`src/rtl/delta_pkg.sv`:
```
// Shared constants and types for the Delta weight-controller consumer side.
package delta_pkg;

    localparam int unsigned MAX_WEIGHT_LEN_BYTE = 8;
    localparam int unsigned INPUT_CHANNEL       = 16;
    localparam int unsigned WEIGHT_WORD_W       = MAX_WEIGHT_LEN_BYTE * 8;
    localparam int unsigned CHANNEL_IDX_W       = $clog2(INPUT_CHANNEL);
    localparam int unsigned SRAM_ADDR_W         = 32;

    typedef enum logic [1:0] {
        WB_IDLE  = 2'd0,
        WB_REQ   = 2'd1,
        WB_GAP   = 2'd2,
        WB_DRAIN = 2'd3
    } wbuf_state_t;

endpackage

```
`src/rtl/delta_pu_weight_buffer_if.sv`:
```
// Bundle of the weight-buffer control, SRAM handshake and PE stream signals.
interface delta_pu_weight_buffer_if
    import delta_pkg::*;
#(
    parameter int unsigned WORD_W = WEIGHT_WORD_W,
    parameter int unsigned IDX_W  = CHANNEL_IDX_W
) ();

    logic                   start;
    logic                   finish_cycle;
    logic                   WB_SRAM_read;
    logic [SRAM_ADDR_W-1:0] WB_SRAM_address;
    logic                   WB_SRAM_ready;
    logic [WORD_W-1:0]      WB_SRAM_data;
    logic                   w_valid;
    logic                   w_ready;
    logic [WORD_W-1:0]      w_data;
    logic [IDX_W-1:0]       w_idx;
    logic                   w_last;
    logic                   busy;
    logic                   done;
    logic                   err;

    // master: the weight buffer itself
    modport master (
        input  start, finish_cycle, WB_SRAM_ready, WB_SRAM_data, w_ready,
        output WB_SRAM_read, WB_SRAM_address, w_valid, w_data, w_idx, w_last,
               busy, done, err
    );

    // slave: the controller / PE environment around it
    modport slave (
        output start, finish_cycle, WB_SRAM_ready, WB_SRAM_data, w_ready,
        input  WB_SRAM_read, WB_SRAM_address, w_valid, w_data, w_idx, w_last,
               busy, done, err
    );

endinterface

```
`src/rtl/delta_weight_fifo.sv`:
```
// Small synchronous FIFO with flush and occupancy count; head is read straight from storage.
module delta_weight_fifo #(
    parameter int unsigned DEPTH = 4,
    parameter int unsigned W     = 68
) (
    input  logic                   clk,
    input  logic                   rst_n,
    input  logic                   i_flush,
    input  logic                   i_push,
    input  logic                   i_pop,
    input  logic [W-1:0]           i_wdata,
    output logic [W-1:0]           o_rdata,
    output logic [$clog2(DEPTH):0] o_count
);

    localparam int unsigned PTR_W = $clog2(DEPTH);
    localparam int unsigned CNT_W = PTR_W + 1;

    logic [W-1:0]     r_mem [DEPTH];
    logic [PTR_W-1:0] r_wptr;
    logic [PTR_W-1:0] r_rptr;
    logic [CNT_W-1:0] r_count;
    logic             w_do_pop;
    logic             w_do_push;

    assign w_do_pop  = i_pop && (r_count != '0);
    assign w_do_push = i_push && ((r_count != CNT_W'(DEPTH)) || w_do_pop);

    // Pointers wrap naturally because DEPTH is a power of two.
    always_ff @(posedge clk or negedge rst_n) begin
        if (!rst_n) begin
            for (int unsigned i = 0; i < DEPTH; i++) begin
                r_mem[i] <= '0;
            end
            r_wptr  <= '0;
            r_rptr  <= '0;
            r_count <= '0;
        end else if (i_flush) begin
            r_wptr  <= '0;
            r_rptr  <= '0;
            r_count <= '0;
        end else begin
            if (w_do_push) begin
                r_mem[r_wptr] <= i_wdata;
                r_wptr        <= r_wptr + PTR_W'(1);
            end
            if (w_do_pop) begin
                r_rptr <= r_rptr + PTR_W'(1);
            end
            case ({w_do_push, w_do_pop})
                2'b10:   r_count <= r_count + CNT_W'(1);
                2'b01:   r_count <= r_count - CNT_W'(1);
                default: r_count <= r_count;
            endcase
        end
    end

    assign o_rdata = r_mem[r_rptr];
    assign o_count = r_count;

endmodule

```
`src/rtl/delta_pu_weight_buffer.sv`:
```
// Per-PU weight prefetch buffer: fetches ENTRIES words from the Weight SRAM
// through the controller handshake and streams them in order to the PEs.
module delta_pu_weight_buffer
    import delta_pkg::*;
#(
    parameter int unsigned ENTRIES = INPUT_CHANNEL,
    parameter int unsigned WORD_W  = WEIGHT_WORD_W,
    parameter int unsigned STRIDE  = MAX_WEIGHT_LEN_BYTE,
    parameter int unsigned DEPTH   = 4
) (
    input  logic                     clock,
    input  logic                     reset,
    delta_pu_weight_buffer_if.master bus
);

    localparam int unsigned IDX_W  = $clog2(ENTRIES);
    localparam int unsigned IDXC_W = IDX_W + 1;
    localparam int unsigned FIFO_W = WORD_W + IDX_W;
    localparam int unsigned CNT_W  = $clog2(DEPTH) + 1;

    wbuf_state_t            r_state;
    logic [IDXC_W-1:0]      r_idx;
    logic                   r_read;
    logic [SRAM_ADDR_W-1:0] r_addr;
    logic                   r_done;
    logic                   r_err;

    logic                   w_push;
    logic                   w_pop;
    logic                   w_head_valid;
    logic                   w_all_requested;
    logic                   w_final_pop;
    logic [FIFO_W-1:0]      w_head;
    logic [CNT_W-1:0]       w_count;
    logic [SRAM_ADDR_W-1:0] w_next_addr;

    assign w_head_valid    = (w_count != '0);
    assign w_pop           = w_head_valid && bus.w_ready;
    assign w_push          = (r_state == WB_REQ) && bus.WB_SRAM_ready && !bus.finish_cycle;
    assign w_all_requested = (r_idx == IDXC_W'(ENTRIES));
    // The last word can leave while still in GAP; done must follow that pop directly.
    assign w_final_pop     = w_pop && w_all_requested && (w_count == CNT_W'(1));
    assign w_next_addr     = SRAM_ADDR_W'(r_idx) * SRAM_ADDR_W'(STRIDE);

    delta_weight_fifo #(
        .DEPTH (DEPTH),
        .W     (FIFO_W)
    ) u_fifo (
        .clk     (clock),
        .rst_n   (reset),
        .i_flush (bus.finish_cycle),
        .i_push  (w_push),
        .i_pop   (w_pop),
        .i_wdata ({bus.WB_SRAM_data, r_idx[IDX_W-1:0]}),
        .o_rdata (w_head),
        .o_count (w_count)
    );

    // Fetch sequencer; read/address/done/err are registered alongside the state.
    always_ff @(posedge clock or negedge reset) begin
        if (!reset) begin
            r_state <= WB_IDLE;
            r_idx   <= '0;
            r_read  <= 1'b0;
            r_addr  <= '0;
            r_done  <= 1'b0;
            r_err   <= 1'b0;
        end else begin
            r_done <= 1'b0;
            if (bus.finish_cycle) begin
                r_state <= WB_IDLE;
                r_idx   <= '0;
                r_read  <= 1'b0;
            end else begin
                if (bus.WB_SRAM_ready && (r_state != WB_REQ)) begin
                    r_err <= 1'b1;
                end
                case (r_state)
                    WB_IDLE: begin
                        if (bus.start) begin
                            r_state <= WB_REQ;
                            r_idx   <= '0;
                            r_read  <= 1'b1;
                            r_addr  <= '0;
                        end
                    end
                    WB_REQ: begin
                        if (bus.WB_SRAM_ready) begin
                            r_state <= WB_GAP;
                            r_idx   <= r_idx + IDXC_W'(1);
                            r_read  <= 1'b0;
                        end
                    end
                    WB_GAP: begin
                        if (w_final_pop) begin
                            r_state <= WB_IDLE;
                            r_done  <= 1'b1;
                        end else if (w_all_requested) begin
                            r_state <= WB_DRAIN;
                        end else if (w_count < CNT_W'(DEPTH)) begin
                            r_state <= WB_REQ;
                            r_read  <= 1'b1;
                            r_addr  <= w_next_addr;
                        end
                    end
                    WB_DRAIN: begin
                        if (w_final_pop || !w_head_valid) begin
                            r_state <= WB_IDLE;
                            r_done  <= 1'b1;
                        end
                    end
                    default: r_state <= WB_IDLE;
                endcase
            end
        end
    end

    assign bus.WB_SRAM_read    = r_read;
    assign bus.WB_SRAM_address = r_addr;
    assign bus.w_valid         = w_head_valid;
    assign bus.w_data          = w_head[FIFO_W-1:IDX_W];
    assign bus.w_idx           = w_head[IDX_W-1:0];
    assign bus.w_last          = w_head_valid && (w_head[IDX_W-1:0] == IDX_W'(ENTRIES - 1));
    assign bus.busy            = (r_state != WB_IDLE);
    assign bus.done            = r_done;
    assign bus.err             = r_err;

endmodule

```
`src/flat_wrapper.sv`:
```
// flat-port wrapper written by rule: the top's interface ports become plain ports
module delta_pu_weight_buffer_flat import delta_pkg::*;
#(
    parameter int unsigned ENTRIES = INPUT_CHANNEL,
    parameter int unsigned WORD_W  = WEIGHT_WORD_W,
    parameter int unsigned STRIDE  = MAX_WEIGHT_LEN_BYTE,
    parameter int unsigned DEPTH   = 4
)
  (clock, reset, bus_start, bus_finish_cycle, bus_WB_SRAM_ready, bus_WB_SRAM_data, bus_w_ready, bus_WB_SRAM_read, bus_WB_SRAM_address, bus_w_valid, bus_w_data, bus_w_idx, bus_w_last, bus_busy, bus_done, bus_err);
  delta_pu_weight_buffer_if #(.WORD_W(WORD_W), .IDX_W(4)) bus_i ();
  input  logic clock;
  input  logic reset;
  input wire logic [$bits(bus_i.start)-1:0] bus_start;
  input wire logic [$bits(bus_i.finish_cycle)-1:0] bus_finish_cycle;
  input wire logic [$bits(bus_i.WB_SRAM_ready)-1:0] bus_WB_SRAM_ready;
  input wire logic [$bits(bus_i.WB_SRAM_data)-1:0] bus_WB_SRAM_data;
  input wire logic [$bits(bus_i.w_ready)-1:0] bus_w_ready;
  output wire logic [$bits(bus_i.WB_SRAM_read)-1:0] bus_WB_SRAM_read;
  output wire logic [$bits(bus_i.WB_SRAM_address)-1:0] bus_WB_SRAM_address;
  output wire logic [$bits(bus_i.w_valid)-1:0] bus_w_valid;
  output wire logic [$bits(bus_i.w_data)-1:0] bus_w_data;
  output wire logic [$bits(bus_i.w_idx)-1:0] bus_w_idx;
  output wire logic [$bits(bus_i.w_last)-1:0] bus_w_last;
  output wire logic [$bits(bus_i.busy)-1:0] bus_busy;
  output wire logic [$bits(bus_i.done)-1:0] bus_done;
  output wire logic [$bits(bus_i.err)-1:0] bus_err;
  assign bus_i.start = bus_start;
  assign bus_i.finish_cycle = bus_finish_cycle;
  assign bus_i.WB_SRAM_ready = bus_WB_SRAM_ready;
  assign bus_i.WB_SRAM_data = bus_WB_SRAM_data;
  assign bus_i.w_ready = bus_w_ready;
  assign bus_WB_SRAM_read = bus_i.WB_SRAM_read;
  assign bus_WB_SRAM_address = bus_i.WB_SRAM_address;
  assign bus_w_valid = bus_i.w_valid;
  assign bus_w_data = bus_i.w_data;
  assign bus_w_idx = bus_i.w_idx;
  assign bus_w_last = bus_i.w_last;
  assign bus_busy = bus_i.busy;
  assign bus_done = bus_i.done;
  assign bus_err = bus_i.err;
  delta_pu_weight_buffer #(.ENTRIES(ENTRIES), .WORD_W(WORD_W), .STRIDE(STRIDE), .DEPTH(DEPTH)) u_core (.clock(clock), .reset(reset), .bus(bus_i));
endmodule
```
`config.mk`:
```
export PLATFORM = ihp-sg13g2
export DESIGN_NAME = delta_pu_weight_buffer_flat
export DESIGN_NICKNAME = d
export VERILOG_FILES = /design/src/rtl/delta_pkg.sv /design/src/rtl/delta_pu_weight_buffer_if.sv /design/src/rtl/delta_weight_fifo.sv /design/src/rtl/delta_pu_weight_buffer.sv /design/src/flat_wrapper.sv
export SDC_FILE = /design/constraint.sdc
export NUM_CORES = 1
export LEC_CHECK = 0
export BUFFER_PORTS_ARGS = -buffer_cell sg13g2_buf_2
export CAP_MARGIN = 20
export CORE_MARGIN = 30
export CORE_UTILIZATION = 40
export CTS_BUF_LIST = sg13g2_buf_8
export DETAILED_ROUTE_END_ITERATION = 7
export MAX_ROUTING_LAYER = Metal4
export PLACE_DENSITY = 0.59
export SLEW_MARGIN = 20
export SYNTH_ARGS = -nofsm -noshare
export SYNTH_HDL_FRONTEND = slang
export SYNTH_SLANG_ARGS = --single-unit
```
`constraint.sdc`:
```
create_clock -name clock -period 1.4 [get_ports clock]
set_input_delay 0.35 -clock clock [delete_from_list [all_inputs] [get_ports clock]]
set_output_delay 0.35 -clock clock [all_outputs]
set_load 0.005 [all_outputs]
```
Yosys cells after proc, flatten, opt, wreduce, memory -nomap -nowiden
Index checks and enable logic that the tools add are counted.

cells by class
  add/subtract/negate cells = 5
  $lt $le $gt $ge = 4
  equal/unequal tests = 21
  muxes and demuxes = 40
  bitwise logic cells = 3
  reduce and logical (&&, ||, !) cells = 29

operator list
  cell                   count
  $bwmux W272            1
  $mux W68               3
  $bmux W68 S2           1
  $demux W68 S2          1
  $mux W32               4
  $pmux W32 S2           1
  $mux W2                11
  $mux W5                3
  $ne A3 B3 Y1 const B   5
  $reduce_and A6 Y1      2
  $logic_and A1 B1 Y1    10
  $pmux W5 S2            1
  $mux W1                9
  $reduce_bool A3 Y1     3
  $pmux W2 S4            1
  $reduce_bool A2 Y1     4
  $eq A2 B2 Y1 const B   3
  $ge A3 B3 Y1 const B   2
  $ne A2 B2 Y1 const B   3
  $ne A3 B2 Y1 const B   2
  $not A2 Y3             2
  $pmux W3 S2            1
  $add A5 B1 Y5 const B  1
  $eq A5 B5 Y1 const B   1
  other kinds (21)       27

word-level totals
  bits in registers = 321

Logic depth before layout (Yosys ltp)
Gate-level depths: netlist of run 1.

  depth in word-level cells = 8
  depth in mapped cells = 10

By module
From an unflattened synthesis of run 1, not the netlist that was laid out.

second synthesis, totals
  cell total of the unflattened synthesis = 843
  area, all modules = 24285.7 um2

modules (own cells, without submodules)
  module                  times used  cells each  area an instance (um2)  seq. area each (um2)
  delta_weight_fifo       1           717         22502.2                 13667.9
  delta_pu_weight_buffer  1           126         1783.5                  734.8

Worst setup path before layout of run 1
OpenSTA, ideal clock, no wires.

  path type = input port to flip-flop
  from = in bus_WB_SRAM_ready
  to = reg u_core.u_fifo.r_mem[251] (netlist bit)
  arrival time = 1.308 ns
  required time = 1.278 ns
  setup slack = -0.029 ns
  stages on the path = 10
  path buffers = 5
  path through = buf_8 -> nor2b_2 -> and2_1 -> buf_8 -> nand2_1 -> nor3_2 -> buf_4 -> buf_8 -> buf_8 -> mux2_1

between the ends
  cells in the longest elaborated chain, start to end = 4

RTL lines
  what                              line                          source
  start, declared                   flat_wrapper.sv:15            input wire logic [$bits(bus_i.WB_SRAM_ready)-1:0] bus_WB_SRAM_ready;
  $logic_and A1 B1 Y1 (2 in a row)  delta_pu_weight_buffer.sv:39  assign w_push = (r_state == WB_REQ) && bus.WB_SRAM_ready && !bus.finish_cycle;
  $logic_and A1 B1 Y1               delta_weight_fifo.sv:27       assign w_do_push = i_push && ((r_count != CNT_W'(DEPTH)) || w_do_pop);
  $reduce_and A2 Y1 (no line)       n/a
  end signal, assigned by index     delta_weight_fifo.sv:44       r_mem[r_wptr] <= i_wdata;
  end, declared                     delta_weight_fifo.sv:19       logic [W-1:0] r_mem [DEPTH];

Every way passes these cells.
A chain may end at the register's enable or synchronous reset.

Final worst setup path of run 1
  from = reg u_core.u_fifo.r_rptr[0]
  to = out bus_w_last

between the ends
  cells in the longest elaborated chain, start to end = 6

RTL lines
  what                                         line                           source
  start, declared                              delta_weight_fifo.sv:21        logic [PTR_W-1:0] r_rptr;
  start signal, assigned                       delta_weight_fifo.sv:48        r_rptr <= r_rptr + PTR_W'(1);
  $not A2 Y3 (implied by the code)             delta_weight_fifo.sv:58        assign o_rdata = r_mem[r_rptr];
  $bmux W68 S2                                 delta_weight_fifo.sv:58
  $mux W68 (implied by the code) (2 in a row)  delta_weight_fifo.sv:58
  $eq A4 B4 Y1                                 delta_pu_weight_buffer.sv:123  assign bus.w_last = w_head_valid && (w_head[IDX_W-1:0] == IDX_W'(ENTRIES - 1));
  $logic_and A1 B1 Y1                          delta_pu_weight_buffer.sv:123
  end, declared                                flat_wrapper.sv:23             output wire logic [$bits(bus_i.w_last)-1:0] bus_w_last;

Every way passes these cells. The select of a mux whose other input is x is not followed.

==> metrics.md, run 1 <==
| Metric | Value |
|---|---|
| Status | finished, violations left |
| Violated checks | negative setup slack |
| Sequential group share of total power | 65.3% |
| Setup slack on the worst flop-to-flop path | 0.13 ns |
| Slew headroom | 89.1% |
| Die W | 305 um |
| Instance count of the mapped netlist | 850 |
| Worst hold path startpoint | bus_WB_SRAM_data[26] |
| End point of the worst hold path | u_core.u_fifo.r_mem[30] |
| Worst Path Required | 1.05 ns |
| Maximum number of pins on one net before global-route repair | 9 |
| Maximum count of clock buffers along a single path | 3 |
| Global-route wire length before repair | 67.4 mm |
| Hold crit path type | input port to flop |
| Number of global-route vias before repair | 8,895 |
| Final-stage net count | 1,235 |
| Initial antenna violation count | 0 |
| Endpoint class of the critical path | output pin |
| Number of nets with antenna violations after routing | 0 |
| Final routed wirelength across all metal layers | 45.0 mm |
| ANT cells | 0 |
| Most common flop cell mapped by yosys | dfrbpq_1 |
| Starting density of the core | 40.6% |
| Placeable core region | 59,200 um2 |
| Master cell of the clock root buffer | buf_8 |
| Sequential-to-total area share from yosys stat | 59.8% |
| Number of endpoints failing setup at the final stage | 65 |
| H-tree Lvls | 3 |
| Count of boundary I/O pins | 176 |
| Post-synthesis cell type with the largest combined area | dfrbpq_1 |
| Data arrival time at the worst-slack endpoint | 1.24 ns |
| Metal3 usage in global routing | 10.6% |
| Mean area per synthesized cell | 28.3 um2 |
| Die Footprint | 93,200 um2 |
| GR Util Metal4 | 0% |
| Number of synthesized register bits | 294 |
| Metal2 track demand over resource | 14.9% |
| Largest fanout on the critical path | 7 |
| Switching pwr | 3.13 mW |
| Final Instance Area | 28,400 um2 |
| Top-count cell post-synth | dfrbpq_1 |
| Class of the most critical setup path | flop to output pin |
| Relative contribution of combinational cells to total power | 11.0% |
| Die H | 305 um |
| Number of max-cap violations | 0 |
| FP Rows | 64 |
| Final worst setup slack | -0.187 ns |
| Iteration-0 DRC Markers | 199 |
| CTS tree | built |
| Highest attainable clock frequency | 0.630 GHz |
| Post-place instance area | 26,700 um2 |
| Crit Reg-Reg Endpoint | u_core.u_fifo.r_mem[37] |
| Detailed-placement wirelength estimate | 34.2 mm |
| WHS Path Cells | 2 |
| Mean number of vias per cell | 6.48 |
| Maximum ir drop on the vdd rail | 0.00924 V |
| Sw Share | 16.0% |
| Post-Route Utilization | 48.0% |
| Number of library cell types mapped by synthesis | 33 |
| DP Worst Slack | -0.0973 ns |
| Share of power burned in the clock network | 23.8% |
| Share of cells above drive strength 1 | 27.2% |
| Unrepaired setup endpoints after global routing | true |
| Commonest cells in the synthesized netlist | 294 x dfrbpq_1, 272 x mux2_1, 68 x mux4_1 |
| Clock-pin slew reported for the worst setup and hold paths after clock tree synthesis | 0.03 ns |
| Number of iterations in the first detailed-routing pass | 4 |
| Total DRC errors in the routed layout | 0 |
| Synth Cell Area | 24,100 um2 |
| Global placement routability congestion | 0.646 |
| Yosys top cell area share | 59.8% |
| Final-layout fill cell count | 3,135 |
| Final worst-path cycle share | 113% |
| CTS sink count | 294 |
| CP startpoint kind | flop |
| Leak Pwr | 2160 nW |
| TritonCTS buffer count | 46 |
| Final period demand of the worst path | 1.59 ns |
| Depth of the worst register-to-register path | 7 |
| Launch point of the worst reg-to-reg path | u_core.r_state[1] |
| Signed area change from the synthesized netlist to the final layout | 18.0% |
| Number of max-fanout violations in the final report | 0 |
| Post-cts hold buffer count | 0 |
| # port buffers | 148 |
| Final count of pins violating max slew | 0 |
| Warning count from the yosys run | 1 |
| Count of endpoints failing hold in the final timing report | 0 |
| DR vias | 7,567 |
| Worst clock skew | 0.0158 ns |
| Power Dens Cells | 690 nW/um2 |
| GR peak layer | Metal2 |
| TAP cells | 0 |
| Worst-Skew Late Latency | 0.29 ns |
| Aggregate global-route resource usage | 8.66% |
| Design internal power | 16.5 mW |
| Transition at the pin with the smallest max-transition slack | 0.274 ns |
| Wire length per cell | 38.5 um |
| Total overflow reported by the global router | 0 |
| Leading cell types by total area after synthesis | dfrbpq_1 60%, mux2_1 21%, mux4_1 11% |
==> stage by stage <==
| step | TNS (ns) | hold slack (ns) | total power, mW | std cells |
|---|---|---|---|---|
| 5_1_grt | -12.94 | 0.224 | 20.2 | 1167 |
| 3_5_place_dp | -16.82 | 0.279 | 15.1 | 1108 |
| 6_report | -5.44 | 0.274 | 19.6 | 1167 |
| 3_3_place_gp | -13.63 | 0.274 | 15.1 | 1107 |
| 2_1_floorplan | -0.0185 | 0.262 | 14.0 | 876 |
| 4_1_cts | -10.09 | 0.237 | 19.7 | 1165 |
==> power groups by stage <==
stage	Clock, mW	Combinational [mW]	Sequential [mW]
3_3_place_gp	0	2.17	12.9
3_5_place_dp	0	2.17	12.9
4_1_cts	4.73	2.22	12.8
5_1_grt	5.02	2.37	12.8
2_1_floorplan	0	1.19	12.8
6_report	4.66	2.15	12.8
==> timing repair <==
action / 4_1_cts / 5_1_grt
setup buffers: 11 / 6
pin swaps: 2 / 4
gates resized for setup: 59 / 17
setup endpoints to repair: 70 / 267
==> placed cells by master, fill, tap and decap left out <==
cell,count
buf_1,78
mux2_1,272
nand3b_1,1
inv_1,12
buf_16,8
nand2_2,1
o21ai_1,18
dfrbpq_1,292
inv_2,3
or2_1,3
a221oi_1,2
nor2_1,12
nand2b_1,4
nor4_1,3
a22oi_1,3
a21o_1,3
nor2_2,2
nand3_1,9
and2_2,1
xor2_1,1
nand4_1,5
nor3_1,5
nand2_1,16
nor3_2,2
or4_1,1
buf_2,173
a21oi_1,10
and3_1,1
xnor2_1,3
nor4_2,2
or2_2,1
nor2b_2,2
dfrbpq_2,2
buf_8,93
buf_4,28
mux4_1,68
tielo,27
==> per-layer routing <==
layer | up-vias | routed length [um]
Metal5 | - | 0
Metal4 | 0 | 77
Metal3 | 19 | 20900
Metal2 | 3511 | 24000
Metal1 | 4037 | -
==> sequential cells by signal, summed over array words and instances (netlist names) <==
signal and flops:
u_core.bus.WB_SRAM_read 1, u_core.u_fifo.o_count 3, u_core.bus.WB_SRAM_address 5, u_core.r_state 2, u_core.u_fifo.r_wptr 2, u_core.bus.done 1
u_core.u_fifo.r_rptr 2, u_core.u_fifo.r_mem 272, u_core.bus.err 1, u_core.r_idx 5
==> final cells by class <==
class                           count  area (um2)  area share [%]
Timing Repair Buffer              331        3940            13.9
Tie cell                           27         196           0.690
Clock buffer                       49        1160            4.07
Sequential cell                   294       14400            50.7
Clock inverter                      1        7.26          0.0256
Multi-Input combinational cell    451        8610            30.3
Inverter                           14        79.8           0.281
==> worst max-delay path, stage by stage, from the launching register on <==
cell and delay, ns:
dfrbpq_2 0.20, buf_16 0.08, mux4_1 0.22, nand4_1 0.20
nor2_2 0.13, buf_2 0.11
==> worst max-delay path by stage <==
stage | endpoint | slack, ns | from
after detailed placement | u_core.u_fifo.r_mem[173] | -0.1 | bus_WB_SRAM_ready
final | bus_w_last | -0.19 | u_core.u_fifo.r_rptr[0]
after global placement | u_core.u_fifo.r_mem[203] | -0.11 | bus_WB_SRAM_ready
after global routing | bus_w_last | -0.31 | u_core.u_fifo.r_rptr[0]
after CTS | bus_w_last | -0.28 | u_core.u_fifo.r_rptr[0]
after floorplan | u_core.u_fifo.r_mem[194] | -0.002 | bus_WB_SRAM_ready
==> cell families after synthesis <==
| logic type | Yosys count | synth area share, % |
|---|---|---|
| muxes | 340 | 31.3 |
| DFF | 294 | 59.8 |
| buffers and inverters | 104 | 4.42 |
| and+or+nand+nor | 71 | 2.72 |
| AOI/OAI and AO/OA | 36 | 1.47 |
| xor gates and xnor gates | 4 | 0.241 |
| other | 1 | 0.0302 |
(Power assumes the default switching activity.)
==> run 2: changes to the inputs <==
--- a/config.mk
+++ b/config.mk
@@ -13,7 +13,7 @@
 export DETAILED_ROUTE_END_ITERATION = 7
 export MAX_ROUTING_LAYER = Metal4
 export PLACE_DENSITY = 0.59
-export SLEW_MARGIN = 20
 export SYNTH_ARGS = -nofsm -noshare
 export SYNTH_HDL_FRONTEND = slang
+export SYNTH_HIERARCHICAL = 1
 export SYNTH_SLANG_ARGS = --single-unit
==> metrics.md, run 2 <==
| Metric | Value |
|---|---|
| Worst clock skew | 0.00625 ns (-0.00951 ns) |
| DR vias | 7,592 (+0.33%) |
| Number of library cell types mapped by synthesis | 37 (+12%) |
| Maximum count of clock buffers along a single path | 3 (unchanged) |
| Die Footprint | 93,900 um2 (+0.73%) |
| Maximum number of pins on one net before global-route repair | 9 (unchanged) |
| Number of max-cap violations | 0 (unchanged) |
| Final period demand of the worst path | 1.48 ns (-0.106 ns) |
| Top-count cell post-synth | dfrbpq_1 |
| FP Rows | 65 (+1.6%) |
| Number of endpoints failing setup at the final stage | 56 (-14%) |
| Final routed wirelength across all metal layers | 45.4 mm (+1.0%) |
| CTS tree | built |
| Synth Cell Area | 24,300 um2 (+0.91%) |
| Power Dens Cells | 679 nW/um2 (-1.6%) |
| Final count of pins violating max slew | 0 (unchanged) |
| Hold crit path type | input port to flop |
| Final worst-path cycle share | 106% (-7.6 points) |
| Post-synthesis cell type with the largest combined area | dfrbpq_1 |
| Count of non-filler cells in the finished layout | 1,174 (+0.60%) |
| Leading cell types by total area after synthesis | dfrbpq_1 59%, mux2_1 21%, mux4_1 11% |
| Switching pwr | 3.26 mW (+4.2%) |
| Post-place instance area | 26,800 um2 (+0.44%) |
| Maximum ir drop on the vdd rail | 0.0142 V (+54%) |
| Most common flop cell mapped by yosys | dfrbpq_1 |
| Mean number of vias per cell | 6.47 (-0.27%) |
| Worst Path Required | 1.05 ns (about the same) |
| Routed length on Metal3 | 21.5 mm (+2.9%) |
| Number of iterations in the first detailed-routing pass | 4 (unchanged) |
| Sum of negative setup slack | -2.10 ns (+3.34 ns) |
| Data arrival time at the worst-slack endpoint | 1.13 ns (-0.11 ns) |
| H-tree Lvls | 3 (unchanged) |
| Master cell of the clock root buffer | buf_8 |
| Depth of the worst register-to-register path | 11 (+4) |
| # port buffers | 148 (unchanged) |
| Count of endpoints failing hold in the final timing report | 0 (unchanged) |
| Aggregate global-route resource usage | 8.52% (-0.14 points) |
| Final-stage net count | 1,241 (+0.49%) |
| CP Launch Point | u_core/u_fifo/r_rptr[0] |
| Crit Reg-Reg Endpoint | u_core/u_fifo/r_mem[145] |
| Highest attainable clock frequency | 0.675 GHz (+7.2%) |
| Worst-Skew Late Latency | 0.28 ns (about the same) |
| Number of global-route vias before repair | 8,783 (-1.3%) |
| CTS sink count | 294 (unchanged) |
| Class of the most critical setup path | flop to output pin |
| Placeable core region | 60,400 um2 (+2.0%) |
| Mean area per synthesized cell | 28.8 um2 (+1.8%) |
| TritonCTS buffer count | 46 (unchanged) |
| Unrepaired setup endpoints after global routing | true |
| CP startpoint kind | flop |
| Final worst setup slack | -0.0805 ns (+0.106 ns) |
| Violated checks | negative setup slack |
| Global-route wire length before repair | 66.7 mm (-0.92%) |
| Total overflow reported by the global router | 0 (unchanged) |
| Routed Metal4 length | 228 um (+200%) |
| Commonest cells in the synthesized netlist | 294 x dfrbpq_1, 277 x mux2_1, 68 x mux4_1 |
| Starting density of the core | 40.2% (-0.42 points) |
| Number of max-fanout violations in the final report | 0 (unchanged) |
| Final-layout fill cell count | 3,176 (+1.3%) |
| Sw Share | 16.3% (+0.29 points) |
| Commonest non-fill, non-tap cell in the layout | dfrbpq_1 |
| Signed area change from the synthesized netlist to the final layout | 21.6% |
| Design internal power | 16.8 mW (+1.9%) |
| Wire length per cell | 38.7 um (+0.39%) |
| Largest reg by FF count | u_core/u_fifo/r_mem |
| Yosys top cell area share | 59.3% (-0.54 points) |
| TAP cells | 0 (unchanged) |
| Post-cts hold buffer count | 0 (unchanged) |
| End point of the critical path | bus_w_data[23] |
| Global placement routability congestion | 0.645 (-0.23%) |
| Most used cells in the layout excluding fill and tap cells | 291 x dfrbpq_1, 277 x mux2_1, 168 x buf_2, 87 x buf_8, 76 x buf_1 |
| Cell Count Post-Placement | 1,099 (-0.81%) |
| Clock-pin slew reported for the worst setup and hold paths after clock tree synthesis | 0.03 ns (about the same) |
| Endpoint class of the critical path | output pin |
| Worst Hold Margin | 0.279 ns (+0.00558 ns) |
| Max reg flops | 272 (unchanged) |
| Total DRC errors in the routed layout | 0 (unchanged) |
| Transition at the pin with the smallest max-transition slack | 0.240 ns (-0.0336 ns) |
| Warning count from the yosys run | 5 (+4) |
| Sequential group share of total power | 64.7% (-0.6 points) |
| Launch point of the worst reg-to-reg path | u_core/r_state[0] |
| Setup slack on the worst flop-to-flop path | 0.02 ns (-0.11 ns) |
| Number of nets with antenna violations after routing | 0 (unchanged) |
| Share of power burned in the clock network | 23.3% (-0.5 points) |
| Status | finished, violations left |
| Largest fanout on the critical path | 8 (+1) |
| Share of cells above drive strength 1 | 27.7% (+0.43 points) |
| ANT cells | 0 (unchanged) |
| Die W | 306 um (+0.37%) |
| Initial antenna violation count | 0 (unchanged) |
| Number of synthesized register bits | 294 (unchanged) |
| Leak Pwr | 2180 nW (+1.1%) |
| Final Instance Area | 29,500 um2 (+3.9%) |
| Sequential-to-total area share from yosys stat | 59.3% (-0.54 points) |
| Count of boundary I/O pins | 176 (unchanged) |
| Die H | 306 um (+0.37%) |
| Slew headroom | 90.4% (+1.3 points) |
| Relative contribution of combinational cells to total power | 12.0% (+1.0 points) |
| DRT Metal2 WL | 23.7 mm (-1.3%) |
| Instance count of the mapped netlist | 843 (-0.82%) |
| Detailed-placement wirelength estimate | 34.3 mm (+0.41%) |
| Iteration-0 DRC Markers | 242 (+22%) |
[run 2: cell types whose count changed in the layout (fill, tap and decap cells not counted), moves of 5 or more]
cell / change
buf_16: +32
nand2_1: -7
mux2_1: +5
nor2b_1: +5
buf_4: -14
buf_2: -5
nand3_1: -6
and2_1: +11
buf_8: -6
[run 2: layout make-up]
type / instances / area (um2) / share of cell area [%]
sequential: 294 / 14400 / 48.8
multi-input combinational: 456 / 8710 / 29.5
timing repair buffer: 336 / 4990 / 16.9
clock buffer: 49 / 1160 / 3.91
tie: 27 / 196 / 0.664
inverter: 10 / 58.1 / 0.197
clock inverter: 2 / 10.9 / 0.0369
[run 2: metrics by stage]
stage	power, mW	utilization (%)	worst slack, ns
floorplan	14.3	-	-0.0409
detailed placement	15.5	44.4	-0.239
global route	20.7	48.9	-0.190
finish	20.1	48.9	-0.0805
global placement	15.5	44.4	-0.222
CTS	20.2	46.8	-0.129
[run 2: power groups by stage]
stage	Sequential, mW	Clock (mW)	Combinational, mW
finish	13.0	4.68	2.40
global route	13.0	5.06	2.64
CTS	13.0	4.76	2.45
detailed placement	13.1	0	2.43
global placement	13.1	0	2.42
floorplan	13.0	0	1.33
[run 2: layer usage]
layer | up-vias | track usage [%] | share of wire, %
Metal4 | 0 | 0 | 0.50
Metal1 | 4027 | - | -
Metal5 | - | - | 0
Metal3 | 34 | 10.8 | 47
Metal2 | 3531 | 14.1 | 52
[run 2: worst max-delay path: stages, from the launching register on]
cell and delay, ns:
dfrbpq_2 0.19, buf_4 0.11, buf_16 0.10, buf_16 0.09
mux4_1 0.25, buf_2 0.10
[run 2: timing repair]
item / CTS / global route
setup endpoints to repair: 195 / 322
endpoints found under the hold margin: 0 / 0
pin swaps: 1 / 2
resized for setup: 30 / 87
setup buffers: 5 / 19
[run 2: worst min path at each step]
stage | startpoint | to | slack, ns | cells past startpoint
floorplan | u_core/bus.err | u_core/bus.err | 0.27 | 2
global placement | u_core/bus.err | u_core/bus.err | 0.27 | 2
detailed placement | u_core/bus.err | u_core/bus.err | 0.28 | 2
CTS | bus_WB_SRAM_data[42] | u_core/u_fifo/r_mem[114] | 0.24 | 2
global route | bus_WB_SRAM_data[42] | u_core/u_fifo/r_mem[46] | 0.23 | 2
finish | bus_WB_SRAM_data[42] | u_core/u_fifo/r_mem[114] | 0.28 | 2
[run 2: logic make-up (layout without fill, tap and decap cells)]
group,count (synthesis),after routing,synth area share (%)
mux,346,346,31.4
flops,294,294,59.3
buf+inv,92,397,4.85
simple gates,77,77,2.98
compound gates,29,29,1.15
xor+xnor,4,4,0.239
other cells,1,27,0.0299
==> run 3: changes to the inputs <==
--- a/config.mk
+++ b/config.mk
@@ -5,6 +5,7 @@
 export SDC_FILE = /design/constraint.sdc
 export NUM_CORES = 1
 export LEC_CHECK = 0
+export ABC_AREA = 1
 export BUFFER_PORTS_ARGS = -buffer_cell sg13g2_buf_2
 export CAP_MARGIN = 20
 export CORE_MARGIN = 30
==> constraint.sdc (replaced) <==
create_clock -name clock -period 1.2 [get_ports clock]
set_input_delay 0.3 -clock clock [delete_from_list [all_inputs] [get_ports clock]]
set_output_delay 0.3 -clock clock [all_outputs]
set_load 0.005 [all_outputs]
==> metrics.md, run 3 <==
| Metric | Value |
|---|---|
| Mean area per synthesized cell | 16.2 um2 (-44%) |
| Global placement routability congestion | 0.643 (-0.25%) |
| Highest attainable clock frequency | 0.640 GHz |
| Warning count from the yosys run | 5 (unchanged) |
| Post-place instance area | 28,900 um2 (+7.9%) |
| Final worst-path cycle share | 130% |
| Maximum number of pins on one net before global-route repair | 9 (unchanged) |
| Final period demand of the worst path | 1.56 ns |
| Commonest cells in the synthesized netlist | 457 x nand2_1, 294 x dfrbpq_1, 285 x o21ai_1 |
| FP Rows | 66 (+1.5%) |
| Violated checks | negative setup slack |
| Instance count of the mapped netlist | 1,541 (+83%) |
| Share of cells above drive strength 1 | 30.8% (+3.2 points) |
| Final count of pins violating max slew | 0 (unchanged) |
| Power Dens Cells | 799 nW/um2 (+18%) |
| Largest fanout on the critical path | 8 (unchanged) |
| Detailed-placement wirelength estimate | 41.9 mm (+22%) |
| Sum of negative setup slack | -58.75 ns (-56.65 ns) |
| Total overflow reported by the global router | 0 (unchanged) |
| Worst Path Required | 0.90 ns (-0.15 ns) |
| Aggregate global-route resource usage | 10.1% (+1.6 points) |
| Number of global-route vias before repair | 12,500 (+42%) |
| Number of max-cap violations | 0 (unchanged) |
| DR vias | 11,900 (+57%) |
| Status | finished, violations left |
| Maximum count of clock buffers along a single path | 3 (unchanged) |
| TritonCTS buffer count | 46 (unchanged) |
| DP Worst Slack | -0.486 ns (-0.247 ns) |
| Wire length per cell | 28.7 um (-26%) |
| Overall power after layout | 27.7 mW (+38%) |
| Unrepaired setup endpoints after global routing | true |
| Number of endpoints failing setup at the final stage | 345 (+520%) |
| Hold crit path type | input port to flop |
| Data arrival time at the worst-slack endpoint | 1.26 ns (+0.13 ns) |
| Final Instance Area | 34,700 um2 (+17%) |
| Worst clock skew | 0.00814 ns (+0.00190 ns) |
| Cell Count Post-Placement | 1,876 (+71%) |
| Worst Hold Margin | 0.205 ns (-0.0737 ns) |
| Die H | 310 um (+1.1%) |
| Synth Cell Area | 25,000 um2 (+2.8%) |
| Post-synthesis cell type with the largest combined area | dfrbpq_1 |
| Chain of cells forming the critical path | buf_8 -> buf_1 -> buf_8 -> buf_16 -> buf_8 -> a21oi_1 -> a22oi_1 -> buf_2 |
| Number of nets with antenna violations after routing | 0 (unchanged) |
| CTS tree | built |
| Global-route wire length before repair | 85.0 mm (+27%) |
| Number of iterations in the first detailed-routing pass | 5 (+1) |
| Clock-pin slew reported for the worst setup and hold paths after clock tree synthesis | 0.04 ns (about the same) |
| Master cell of the clock root buffer | buf_8 |
| Worst-Skew Late Latency | 0.29 ns (about the same) |
| Worst hold path startpoint | bus_WB_SRAM_ready |
| Max reg flops | 272 (unchanged) |
| Total DRC errors in the routed layout | 0 (unchanged) |
| Signed area change from the synthesized netlist to the final layout | 38.9% |
| Count of boundary I/O pins | 176 (unchanged) |
| Initial antenna violation count | 0 (unchanged) |
| Final-stage net count | 2,046 (+65%) |
| H-tree Lvls | 3 (unchanged) |
| Yosys top cell area share | 57.7% (-1.6 points) |
| Crit path largest cell delay | 0.21 ns (-0.04 ns) |
| Largest reg by FF count | u_core/u_fifo/r_mem |
| Die W | 310 um (+1.1%) |
| Sequential-to-total area share from yosys stat | 57.7% (-1.6 points) |
| Iteration-0 DRC Markers | 487 (+100%) |
| Top-count cell post-synth | nand2_1 |
| CP startpoint kind | flop |
| CP Launch Point | u_core/u_fifo/r_rptr[0] |
| Standard cell with the maximum stage delay on the critical path | dfrbpq_2 |
| CTS sink count | 294 (unchanged) |
| Mean number of vias per cell | 6.03 (-6.7%) |
| Final-layout fill cell count | 3,285 (+3.4%) |
| Starting density of the core | 40.2% (-0.058 points) |
| Number of max-fanout violations in the final report | 0 (unchanged) |
| TAP cells | 0 (unchanged) |
| Launch point of the worst reg-to-reg path | u_core/r_state[0] |
| Transition at the pin with the smallest max-transition slack | 0.257 ns (+0.0169 ns) |
| Leak Pwr | 2010 nW (-7.7%) |
| Cell repeated most along the worst path | buf_8 |
| Maximum ir drop on the vdd rail | 0.0279 V (+96%) |
| Commonest non-fill, non-tap cell in the layout | nand2_1 |
| Die Footprint | 96,000 um2 (+2.2%) |
| ANT cells | 0 (unchanged) |
| Final worst setup slack | -0.363 ns (-0.282 ns) |
| # port buffers | 148 (unchanged) |
| Count of non-filler cells in the finished layout | 1,978 (+68%) |
| Slew headroom | 89.7% (-0.67 points) |
| Most common flop cell mapped by yosys | dfrbpq_1 |
| Number of library cell types mapped by synthesis | 30 (-19%) |
| Number of synthesized register bits | 294 (unchanged) |
| Most used cells in the layout excluding fill and tap cells | 358 x nand2_1, 291 x dfrbpq_1, 285 x o21ai_1, 196 x buf_2, 136 x buf_8 |
| Final routed wirelength across all metal layers | 56.7 mm (+25%) |
| Placeable core region | 62,200 um2 (+2.9%) |
| Leading cell types by total area after synthesis | dfrbpq_1 58%, nand2_1 13%, o21ai_1 10% |
| Class of the most critical setup path | flop to output pin |
| Count of endpoints failing hold in the final timing report | 0 (unchanged) |
| Post-Route Utilization | 55.8% (+6.9 points) |
| Endpoint class of the critical path | output pin |
-- run 3: cell types whose count changed in the layout (fill, tap and decap cells not counted), moves of 28 or more --
cell / change
a21oi_1: +107
a22oi_1: +67
buf_16: +58
buf_2: +28
buf_8: +49
inv_1: +74
mux2_1: -277
mux4_1: -68
nand2_1: +349
nand2_2: +102
o21ai_1: +270
-- run 3: layout make-up --
cell class / count / area (um2) / share of cell area, %
Clock inverter: 1 / 7.26 / 0.0209
Sequential cell: 294 / 14400 / 41.6
Tie cell: 27 / 196 / 0.565
Inverter: 93 / 541 / 1.56
Clock buffer: 49 / 1160 / 3.33
Multi-Input combinational cell: 1018 / 9110 / 26.3
Timing Repair Buffer: 496 / 9260 / 26.7
-- run 3: per-layer routing --
metal   global-route usage [%]  share of wire (%)  wire, um  vias up
Metal1                       -                  -         -     6199
Metal2                    17.9                 55     31300     5584
Metal3                    11.8                 43     24600      149
Metal4                  0.0395                1.4       778        0
Metal5                       -                  0         0        -
-- run 3: repair_timing --
action | 4_1_cts | 5_1_grt
pin swaps | 46 | 70
setup buffers | 42 | 51
hold buffers | 0 | 0
setup endpoints to repair | 336 | 355
resized for setup | 191 | 272
-- run 3: path summary, 6_finish.rpt --
check	cells past startpoint	to	slack [ns]
worst max-delay path	8	bus_w_data[14]	-0.36
min in group asynchronous	2	u_core/u_fifo/r_mem[103]	0.30
worst max register to register	14	u_core/u_fifo/r_mem[51]	-0.23
worst min register to register	1	u_core/bus.err	0.29
max in group asynchronous	5	u_core/u_fifo/r_mem[201]	0.43
worst min-delay path	2	u_core/bus.err	0.21
-- run 3: kinds of logic (layout without fill, tap and decap cells) --
family | after synthesis | after routing | share of synthesized area (%)
DFF | 294 | 294 | 57.7
buffers and inverters | 228 | 639 | 7.84
xor gates and xnor gates | 2 | 2 | 0.116
AOI/OAI and AO/OA | 499 | 499 | 18.7
other | 1 | 27 | 0.0291
and+or+nand+nor | 517 | 517 | 15.7
-- run 3: power breakdown --
part	internal, mW	switching, mW
sequential	15.3	0.590
combinational	3.28	3.01
clock	3.01	2.48
-- run 3: critical path, delay by kind of cell, from the launching register on --
kind	cells	cell delay, ns
AOI/OAI and AO/OA	2	0.22
DFF	1	0.21
buffers and inverters	6	0.56
